File: config.mk
export PLATFORM = ihp-sg13g2
export DESIGN_NAME = vc_fifo
export DESIGN_NICKNAME = d
export VERILOG_FILES = /design/src/rtl/vc_fifo.sv
export SDC_FILE = /design/constraint.sdc
export NUM_CORES = 1
export LEC_CHECK = 0
export BUFFER_PORTS_ARGS = -buffer_cell sg13g2_buf_2
export CAP_MARGIN = 5
export CORE_MARGIN = 20
export CORE_UTILIZATION = 55
export DETAILED_ROUTE_END_ITERATION = 8
export PLACE_DENSITY = 0.85
export SETUP_SLACK_MARGIN = 0.05
export SYNTH_ARGS = -nofsm -noshare
export SYNTH_HDL_FRONTEND = slang
export SYNTH_SLANG_ARGS = --single-unit
File: constraint.sdc
create_clock -name clk -period 1.5 [get_ports clk]
set_clock_uncertainty 0.15 [all_clocks]
set_input_delay 0.15 -clock clk [delete_from_list [all_inputs] [get_ports clk]]
set_output_delay 0.15 -clock clk [all_outputs]
set_load 0.02 [all_outputs]
File: src/rtl/vc_fifo.sv
// Multi-virtual-channel router input buffer: VCN independent circular queues
// sharing one write port and one FWFT read port, with sticky protocol-error flags.
module vc_fifo #(
    parameter  int DATAW  = 35,
    parameter  int DEPTH  = 8,
    parameter  int VCN    = 2,
    parameter  int PKTLEN = 4,
    localparam int VCW    = (VCN > 1) ? $clog2(VCN) : 1,
    localparam int AW     = (DEPTH > 1) ? $clog2(DEPTH) : 1,
    localparam int CW     = $clog2(DEPTH + 1)
) (
    input  logic              clk,
    input  logic              rst,
    input  logic              wr_en,
    input  logic [VCW-1:0]    wr_vc,
    input  logic [DATAW-1:0]  idata,
    input  logic              rd_en,
    input  logic [VCW-1:0]    rd_vc,
    output logic [DATAW-1:0]  odata,
    output logic [VCN-1:0]    empty,
    output logic [VCN-1:0]    full,
    output logic [VCN-1:0]    ordy,
    output logic [VCN*CW-1:0] cnt_out,
    output logic              err_ovf,
    output logic              err_udf
);

    logic [VCN-1:0]    rd_sel;
    logic [VCN-1:0]    wr_sel;
    logic [VCN-1:0]    pop_v;
    logic [VCN-1:0]    push_v;
    logic [VCN*AW-1:0] wr_ptr_flat;
    logic [VCN*AW-1:0] rd_ptr_flat;
    logic [AW-1:0]     wr_ptr_cur;
    logic [AW-1:0]     rd_ptr_cur;
    logic              push;
    logic              pop;
    logic              rd_hit;
    logic              err_ovf_reg;
    logic              err_udf_reg;

    logic [DATAW-1:0]  ram [VCN][DEPTH];

    genvar gi;
    generate
        for (gi = 0; gi < VCN; gi++) begin : g_vc
            logic [AW-1:0] wr_ptr_reg;
            logic [AW-1:0] rd_ptr_reg;
            logic [CW-1:0] cnt_reg;
            logic [CW-1:0] cnt_next;
            logic [CW:0]   space;

            // An out-of-range VC index matches no channel, so it can never push or pop.
            assign rd_sel[gi] = (rd_vc == VCW'(gi));
            assign wr_sel[gi] = (wr_vc == VCW'(gi));
            assign pop_v[gi]  = rd_en & rd_sel[gi] & ~empty[gi];
            assign push_v[gi] = wr_en & wr_sel[gi] & (~full[gi] | pop_v[gi]);

            assign empty[gi] = (cnt_reg == '0);
            assign full[gi]  = (cnt_reg == CW'(DEPTH));
            // cnt never exceeds DEPTH, so this subtraction cannot wrap.
            assign space     = (CW+1)'(DEPTH) - {1'b0, cnt_reg};
            assign ordy[gi]  = (space >= (CW+1)'(PKTLEN));

            always_comb begin
                cnt_next = cnt_reg;
                case ({push_v[gi], pop_v[gi]})
                    2'b10:   cnt_next = cnt_reg + CW'(1);
                    2'b01:   cnt_next = cnt_reg - CW'(1);
                    default: cnt_next = cnt_reg;
                endcase
            end

            always_ff @(posedge clk) begin
                if (rst) begin
                    wr_ptr_reg <= '0;
                    rd_ptr_reg <= '0;
                    cnt_reg    <= '0;
                end else begin
                    if (push_v[gi])
                        wr_ptr_reg <= (wr_ptr_reg == AW'(DEPTH - 1)) ? '0 : wr_ptr_reg + AW'(1);
                    if (pop_v[gi])
                        rd_ptr_reg <= (rd_ptr_reg == AW'(DEPTH - 1)) ? '0 : rd_ptr_reg + AW'(1);
                    cnt_reg <= cnt_next;
                end
            end

            assign wr_ptr_flat[gi*AW +: AW] = wr_ptr_reg;
            assign rd_ptr_flat[gi*AW +: AW] = rd_ptr_reg;
            assign cnt_out[gi*CW +: CW]     = cnt_reg;
        end
    endgenerate

    assign push   = |push_v;
    assign pop    = |pop_v;
    assign rd_hit = |(rd_sel & ~empty);

    always_comb begin
        wr_ptr_cur = '0;
        rd_ptr_cur = '0;
        for (int v = 0; v < VCN; v++) begin
            if (wr_sel[v])
                wr_ptr_cur = wr_ptr_flat[v*AW +: AW];
            if (rd_sel[v])
                rd_ptr_cur = rd_ptr_flat[v*AW +: AW];
        end
    end

    // Storage is never cleared; a flit is only visible once cnt covers its slot.
    always_ff @(posedge clk) begin
        if (push && !rst)
            ram[wr_vc][wr_ptr_cur] <= idata;
    end

    assign odata = rd_hit ? ram[rd_vc][rd_ptr_cur] : '0;

    always_ff @(posedge clk) begin
        if (rst) begin
            err_ovf_reg <= 1'b0;
            err_udf_reg <= 1'b0;
        end else begin
            if (wr_en && !push)
                err_ovf_reg <= 1'b1;
            if (rd_en && !pop)
                err_udf_reg <= 1'b1;
        end
    end

    assign err_ovf = err_ovf_reg;
    assign err_udf = err_udf_reg;

endmodule

## Word level (Yosys, flattened, before mapping)

Memory sizes are Yosys's and may differ from the RTL's.
Cells that the tools add are included.

- Bits in registers: 22
- Latch bits: 0
- Memory bits (writable): 560
- ROM bits: 0
- Output and inout bits: 51
- Logic and storage cells: 84
- Memories kept: 1

Memory list:

| name | words | width | rd ports | clocked after Yosys merged registers in | wr ports | line | text |
|---|---|---|---|---|---|---|---|
| ram | 2 | 280 | 1 | 0 | 1 | 42 | `logic [DATAW-1:0] ram [VCN][DEPTH];` |

- $add $sub $neg: 10
- Multipliers: 0
- Divide/modulo/power cells: 0
- Order comparisons: 5
- Equal/unequal tests: 10
- Shift operators: 0
- Multiplexer cells: 16
- Bitwise logic cells: 20
- Reductions and logical operators: 14

Operators by type and width:

| operator | number |
|---|---|
| $mux W280 | 1 |
| $mux W35 | 4 |
| $bmux W35 S3 | 1 |
| $demux W35 S3 | 1 |
| $mux W3 | 6 |
| $pmux W4 S2 | 2 |
| $add A3 B1 Y3 const B | 4 |
| $eq A3 B3 Y1 const B | 4 |
| $ge A5 B3 Y1 const B | 2 |
| $sub A4 B4 Y5 const A | 2 |
| $add A4 B1 Y4 const B | 2 |
| $and A1 B1 Y1 | 8 |
| $eq A4 B4 Y1 const B | 2 |
| $ge A4 B4 Y1 const B | 2 |
| $logic_not A4 Y1 | 2 |
| $not A3 Y4 | 2 |
| $sub A4 B1 Y4 const B | 2 |
| $not A1 Y1 | 6 |
| $reduce_or A2 Y1 | 3 |
| $eq A2 B1 Y1 const B | 2 |
| $eq A2 B2 Y1 const B | 2 |
| $logic_and A1 B1 Y1 | 4 |
| $lt A4 B1 Y1 const B | 1 |
| $reduce_bool A2 Y1 | 2 |
| other kinds (5) | 8 |

## Logic depth before layout (Yosys ltp)

Gate-level depths: netlist of the first run.

- Depth after elaboration: 9
- Gate-level depth with buffers: 11
- Depth with buffers taken out: 6

## Least setup slack after synthesis of the first run

Ideal clock, no wire load.

- Path kind: reg2out
- From: reg g_vc[0].cnt_reg[1]
- To: out odata[20]
- Data arrival time: 1,249 ps
- Required time: 1,200 ps
- Path slack: -49 ps
- Stages on the path, launching flop included: 11
- Cells stage by stage: dfrbpq_1 > buf_8 > or4_1 > buf_4 > mux2_1 > buf_4 > nand2_1 > buf_4 > buf_8 > a21oi_1 > or3_1

- Cells in the longest elaborated chain, start to end: 5

Ends and longest elaborated chain:

| what | line | text |
|---|---|---|
| from (decl) | 49 | `logic [CW-1:0] cnt_reg;` |
| from (signal assigned) | 84 | `cnt_reg <= cnt_next;` |
| $logic_not A4 Y1 | 59 | `assign empty[gi] = (cnt_reg == '0);` |
| $not A2 Y2 | 96 | `assign rd_hit = \|(rd_sel & ~empty);` |
| $and A2 B2 Y2 | 96 |  |
| $reduce_or A2 Y1 | 96 |  |
| $mux W35 | 115 | `assign odata = rd_hit ? ram[rd_vc][rd_ptr_cur] : '0;` |
| to (decl) | 19 | `output logic [DATAW-1:0] odata,` |

Every way passes these cells.

## Final worst setup path of the first run

- From: reg g_vc[0].rd_ptr_reg[1]
- To: out odata[32]

- Cells in the longest elaborated chain, start to end: 6

Ends and longest elaborated chain:

| what | line | text |
|---|---|---|
| from (decl) | 48 | `logic [AW-1:0] rd_ptr_reg;` |
| from (signal assigned) | 83 | `rd_ptr_reg <= (rd_ptr_reg == AW'(DEPTH - 1)) ? '0 : rd_ptr_reg + AW'(1);` |
| $mux W3 | 104 | `if (rd_sel[v])` |
| $not A3 Y4 (implied by the code) | 115 |  |
| $bmux W35 S3 | 115 |  |
| $mux W35 (implied by the code) (2 in a row) | 115 |  |
| $mux W35 | 115 |  |

Every way passes these cells. The select of a mux whose other input is x is not followed.

==> metrics, run 1 <==
Worst R2R Setup Slack -330 ps; max cap viols 0; max reg flops 560; antenna cells 0; Mapped Cells 2088; CP required between 1000 and 1500 ps; Sink Count between 500 and 600; gpl congestion between 0.4 and 0.5; largest net degree at the start of global routing 17; share of cells above drive strength 1 0.190; Pre-Repair DR Iteration Count 5; largest family of logic cells by synthesized area multiplexers; DRC Markers 0; die width 347 um; area delta synth->final 33.8%; final critical-path required period approximately 2100 ps; total grt overflow 0; Mapped Avg Cell Area roughly 25 um2; WL Metal3 54.3 mm; I/O Buffers 91; synth warn 1; n_taps 0; Metal2 Routed Length 73.2 mm; setup slack after layout -587 ps; Worst EP arrival roughly 1800 ps; crit-path max FO 6; Worst Max-Slew Pin Slew about 280 ps; DRT iter0 DRCs ~2500; HP Class reg2reg; GRT Util Overall 0.124; Metal4 routed WL 19.0 mm; die extent in y 347 um; pre-CTS WS -235 ps; post-synthesis mux area share 0.285; Multi-input gate area approximately 20000 um2; failing checks fanout limit, setup timing; post-synthesis simple-gate area fraction 0.0477; initial core utilization 0.559; FF-to-FF End ram[0][57]$_DFFE_PP_; RSZ-0062 raised after global routing true; first-pass GRT wire length ~170 mm; DR WL/cell 46.3 um; Reg clk slew, reported paths 30 ps; P per Cell Area 616 nW/um2; Core ar. 92600 um2; max-fanout violation count 1; vias per cell roughly 7.3; setup violators final 607; crit share post-route 1.39; crit-path cells mux2_2 -> buf_2 -> buf_8 -> o21ai_1 -> mux2_1 -> nand2b_1 -> a221oi_1 -> buf_2 -> buf_8; Crit Path Category reg2out; Cell Area, Synth between 50000 and 60000 um2; worst reg-to-reg path cell count 11; Root Buffer buf_16; Slew Limit Fails 0; total wire length 147 mm; Inserted Clock Buffers 90; element type at the critical path end primary output; CP max-delay cell dfrbpq_2; Worst Setup SP g_vc[0].rd_ptr_reg[1]$_SDFFE_PP0P_; Row Count 80; Critical Path Source Type register; max incr delay on CP 230 ps; post-synthesis register bit count 582; Critical R2R Launch g_vc[0].cnt_reg[2]$_SDFFE_PP0P_; sequential standard cell area about 29000 um2; Critical Path End odata[32]; fill cell count 2766; relative slew slack 0.888; peak supply drop 40600 uV; I/O Pins 92; Post-DP HPWL 76.1 mm; top_reg_cell synth dfrbpq_1; Yosys cell types 39; nets@finish 3205; total number of vias 23200; top sig layer Metal5; Setup TNS -116930 ps; # H-tree levels 4; post-synthesis compound-gate area fraction 0.0381; Fmax 0.479 GHz; initial antenna violation count 0; full die area 120000 um2; register area share after synthesis 0.551; CTS Buffer Depth 3; leakage ~2300 nW; clock latency on the worst-skew pair about 350 ps; CTS tree built; final hold violation count 0; antenna-violating nets left 0; vias in the first global route 20900; status finished, violations left; xor/xnor share of the synthesized area 0.00421
[what timing repair did]
action | 4_1_cts | 5_1_grt
setup endpoints to repair | 515 | 587
pin swaps | 45 | 63
setup buffers | 44 | 107
gates resized for setup | 231 | 238
hold endpoints to repair | 241 | 0
hold buffers | 38 | 0
[cells by family after synthesis]
kind of cell    Yosys count
compound gates          196
xor+xnor                 15
buf+inv                 288
flops                   582
mux                     731
other cells               1
simple gates            275
[layout by cell type, fill, tap and decap left out, types with 5 or more instances in the layout]
| master | n |
|---|---|
| nor3_2 | 12 |
| dlygate4sd3_1 | 38 |
| inv_2 | 5 |
| nand3_1 | 12 |
| inv_1 | 36 |
| and2_1 | 23 |
| buf_16 | 205 |
| buf_4 | 22 |
| nand2_1 | 28 |
| or3_1 | 22 |
| tiehi | 582 |
| dfrbpq_1 | 572 |
| nor2_1 | 72 |
| a21oi_1 | 51 |
| nand2b_1 | 11 |
| nand2_2 | 11 |
| xor2_1 | 8 |
| nor3_1 | 36 |
| a221oi_1 | 24 |
| a22oi_1 | 33 |
| a21oi_2 | 22 |
| nor2b_1 | 7 |
| buf_8 | 155 |
| mux2_1 | 654 |
| buf_2 | 126 |
| o21ai_1 | 65 |
| nor2_2 | 10 |
| dfrbpq_2 | 10 |
| mux4_1 | 76 |
| nand4_1 | 5 |
| buf_1 | 199 |
| nand2b_2 | 7 |
| xnor2_1 | 7 |
[power by group]
| part | switching [mW] | internal [mW] | total [mW] |
|---|---|---|---|
| sequential | 0.683 | 23.0 | 23.6 |
| combinational | 2.15 | 2.43 | 4.58 |
| clock | 5.07 | 9.40 | 14.5 |
| total | 7.90 | 34.8 | 42.7 |
[final cells by class]
| cell class | instances | share of cell area |
|---|---|---|
| Sequential cell | 582 | 0.412 |
| Multi-Input combinational cell | 1217 | 0.285 |
| Timing Repair Buffer | 648 | 0.174 |
| Clock buffer | 97 | 0.0635 |
| Tie cell | 582 | 0.0610 |
| Clock inverter | 1 | 0.000105 |
| Inverter | 43 | 0.00393 |
[layer usage]
metal	GRT usage	vias up
Metal5	0	-
Metal2	0.321	11600
Metal4	0.0134	37
Metal3	0.176	1958
Metal1	-	9589
[critical path, delay by kind of cell, from the launching register on]
family / cells / cell delay (ps)
compound gates: 2 / 320
mux: 2 / 330
flops: 1 / 230
simple gates: 1 / 120
buf+inv: 4 / 450
[how the worst min path moves through the flow]
| stage | start | endpoint | slack, ps | depth (start not counted) |
|---|---|---|---|---|
| 2_1_floorplan | rst | g_vc[1].cnt_reg[3]$_SDFFE_PP0P_ | 140 | 2 |
| 3_3_place_gp | err_ovf$_SDFFE_PP0P_ | err_ovf$_SDFFE_PP0P_ | 130 | 2 |
| 3_5_place_dp | err_ovf$_SDFFE_PP0P_ | err_ovf$_SDFFE_PP0P_ | 130 | 2 |
| 4_1_cts | rd_en | g_vc[1].rd_ptr_reg[0]$_SDFFE_PP0P_ | 60 | 5 |
| 5_1_grt | wr_vc | ram[0][104]$_DFFE_PP_ | 80 | 4 |
| 6_report | ram[0][79]$_DFFE_PP_ | ram[0][79]$_DFFE_PP_ | 160 | 1 |
[cell usage after synthesis, types with 3 or more instances]
library cell	instances	area [um2]
and2_1	26	236
buf_4	21	305
mux4_1	76	2900
nor3_1	46	417
or2_1	3	27.2
a221oi_1	24	348
xnor2_1	7	102
nand2b_2	3	43.5
nand2_1	36	261
inv_1	43	234
a22oi_1	33	358
buf_2	52	472
xor2_1	8	116
buf_1	103	748
buf_8	49	1160
nor2_1	81	588
nor2b_1	9	81.6
nand4_1	5	54.4
nand3_1	12	109
o21ai_1	65	590
a21oi_1	73	662
or3_1	22	279
mux2_1	655	11900
dfrbpq_1	582	28500
nand2b_1	15	136
nand2_2	3	32.7
buf_16	20	907
[stage by stage]
step	util	instance area (um2)	power, mW	hold WS (ps)	instances
after floorplan	-	56100	25.9	138	2669
after global placement	0.629	58200	26.8	126	2894
after detailed placement	0.629	58200	27.0	134	2894
after CTS	0.710	65700	41.4	58.7	3074
after global routing	0.748	69300	43.4	80.8	3170
final	0.748	69300	42.7	164	3170
Note: power is estimated with default switching activity, not from simulation.
==> inputs of run 2 (changes only) <==
Settings changed: CORE_UTILIZATION 55 to 34, PLACE_DENSITY 0.85 to 0.59, SKIP_LAST_GASP set to 1.
==> metrics, run 2 (synthesis results as in run 1) <==
final hold violation count 0; total power roughly 42 mW; initial antenna violation count 0; Post-DP HPWL ~81 mm; Inserted Clock Buffers 90; Pre-Repair DR Iteration Count 5; Metal4 routed WL roughly 1.6 mm; total number of vias 18200; n_taps 0; Sink Count around 580; Slew Limit Fails 0; total wire length around 110 mm; CTS tree built; die extent in y 430 um; failing checks fanout limit, setup timing; final critical-path required period ~1900 ps; leakage ~5700 nW; CTS Buffer Depth 3; Worst EP arrival 1610 ps; crit-path cells mux2_2 -> buf_16 -> buf_16 -> buf_16 -> and2_1 -> a221oi_1 -> nor3_1 -> or3_1 -> buf_8; CP required between 1000 and 1500 ps; vias per cell 5.81; WL Metal3 48.2 mm; I/O Pins 92; max incr delay on CP 220 ps; pre-CTS WS -271 ps; RSZ-0062 raised after global routing true; Critical Path Source Type register; I/O Buffers between 90 and 100; clock latency on the worst-skew pair 340 ps; HP Class in2reg; max cap viols 0; max-fanout violation count 1; setup violators final roughly 110; P per Cell Area 610 nW/um2; sequential standard cell area 28500 um2; peak supply drop roughly 15000 uV; # H-tree levels 4; Reg clk slew, reported paths 20 ps; full die area ~190000 um2; element type at the critical path end primary output; Worst Max-Slew Pin Slew 237 ps; status finished, violations left; die width 430 um; Root Buffer buf_16; initial core utilization 0.345; share of cells above drive strength 1 0.184; max reg flops 560; DR WL/cell 34.4 um; total grt overflow 0; largest net degree at the start of global routing 17; Multi-input gate area around 20000 um2; first-pass GRT wire length roughly 160 mm; nets@finish about 3200; Row Count 102; CP bufs+invs 4; Core ar. 150000 um2; setup slack after layout -411 ps; gpl congestion around 0.47; fill cell count between 8000 and 9000; DRC Markers 0; Fmax 0.523 GHz; CP max-delay cell dfrbpq_2; crit share post-route 1.27; critical path's top delay family buffers and inverters; area delta synth->final 32.3%; vias in the first global route ~20000; GRT Util Overall 0.0750; Metal2 Routed Length 57.8 mm; antenna-violating nets left 0; antenna cells 0; commonest non-fill, non-tap cells in the layout mux2_1, tiehi, dfrbpq_1, buf_16, buf_1; Crit Path Category reg2out; DRT iter0 DRCs between 700 and 800; most frequent CP cell buf_16; most common cell after layout, fill and taps aside mux2_1; relative slew slack 0.905; crit-path max FO 6; hold slack just over 70 ps
==> run 2: area by class of cell <==
class,count,share of cell area
clock buffers,97,0.0643
tie cells,582,0.0617
clock inverters,1,0.000106
inverters,43,0.00419
multi-input cells,1217,0.287
flip-flops and latches,582,0.417
repair buffers,604,0.166
==> run 2: routing by layer <==
metal   up-vias  share of wire  global-route usage
Metal4        0          0.015             0.00104
Metal2     8432           0.54               0.179
Metal3      211           0.45               0.125
Metal5        -              0                   0
Metal1     9513              -                   -
==> run 2: final timing paths <==
check | start | to | slack [ps] | cells after the start
max | g_vc[0].rd_ptr_reg[1]$_SDFFE_PP0P_ | odata[28] | -410 | 9
min | idata[8] | ram[0][78]$_DFFE_PP_ | 70 | 3
max reg2reg | g_vc[0].cnt_reg[0]$_SDFFE_PP0P_ | ram[0][142]$_DFFE_PP_ | -40 | 11
min reg2reg | err_udf$_SDFFE_PP0P_ | err_udf$_SDFFE_PP0P_ | 140 | 2
==> run 2: power by group <==
| group | internal (mW) | switching (mW) |
|---|---|---|
| Clock | 9.39 | 4.82 |
| Combinational | 2.34 | 1.72 |
| Sequential | 23.0 | 0.522 |
| Total | 34.7 | 7.07 |
==> run 2: per-stage QoR <==
step / utilization / cell area [um2] / setup TNS [ps] / std cells
final: 0.456 / 68500 / -12940 / 3126
after global routing: 0.456 / 68500 / -54030 / 3126
after CTS: 0.444 / 66700 / -19790 / 3093
after detailed placement: 0.394 / 59300 / -81340 / 2919
after global placement: 0.394 / 59300 / -71770 / 2919
after floorplan: - / 56100 / 0 / 2669
==> run 2: worst min-delay path, stage by stage <==
cell    delay (ps)
buf_2           60
buf_1          160
mux2_1         150
==> run 2: timing repair <==
action / in CTS / in global routing
pin swaps: 42 / 66
endpoints found under the setup margin: 553 / 599
setup buffers: 45 / 36
gates resized for setup: 208 / 132
endpoints found under the hold margin: 280 / 3
hold buffers: 36 / 1
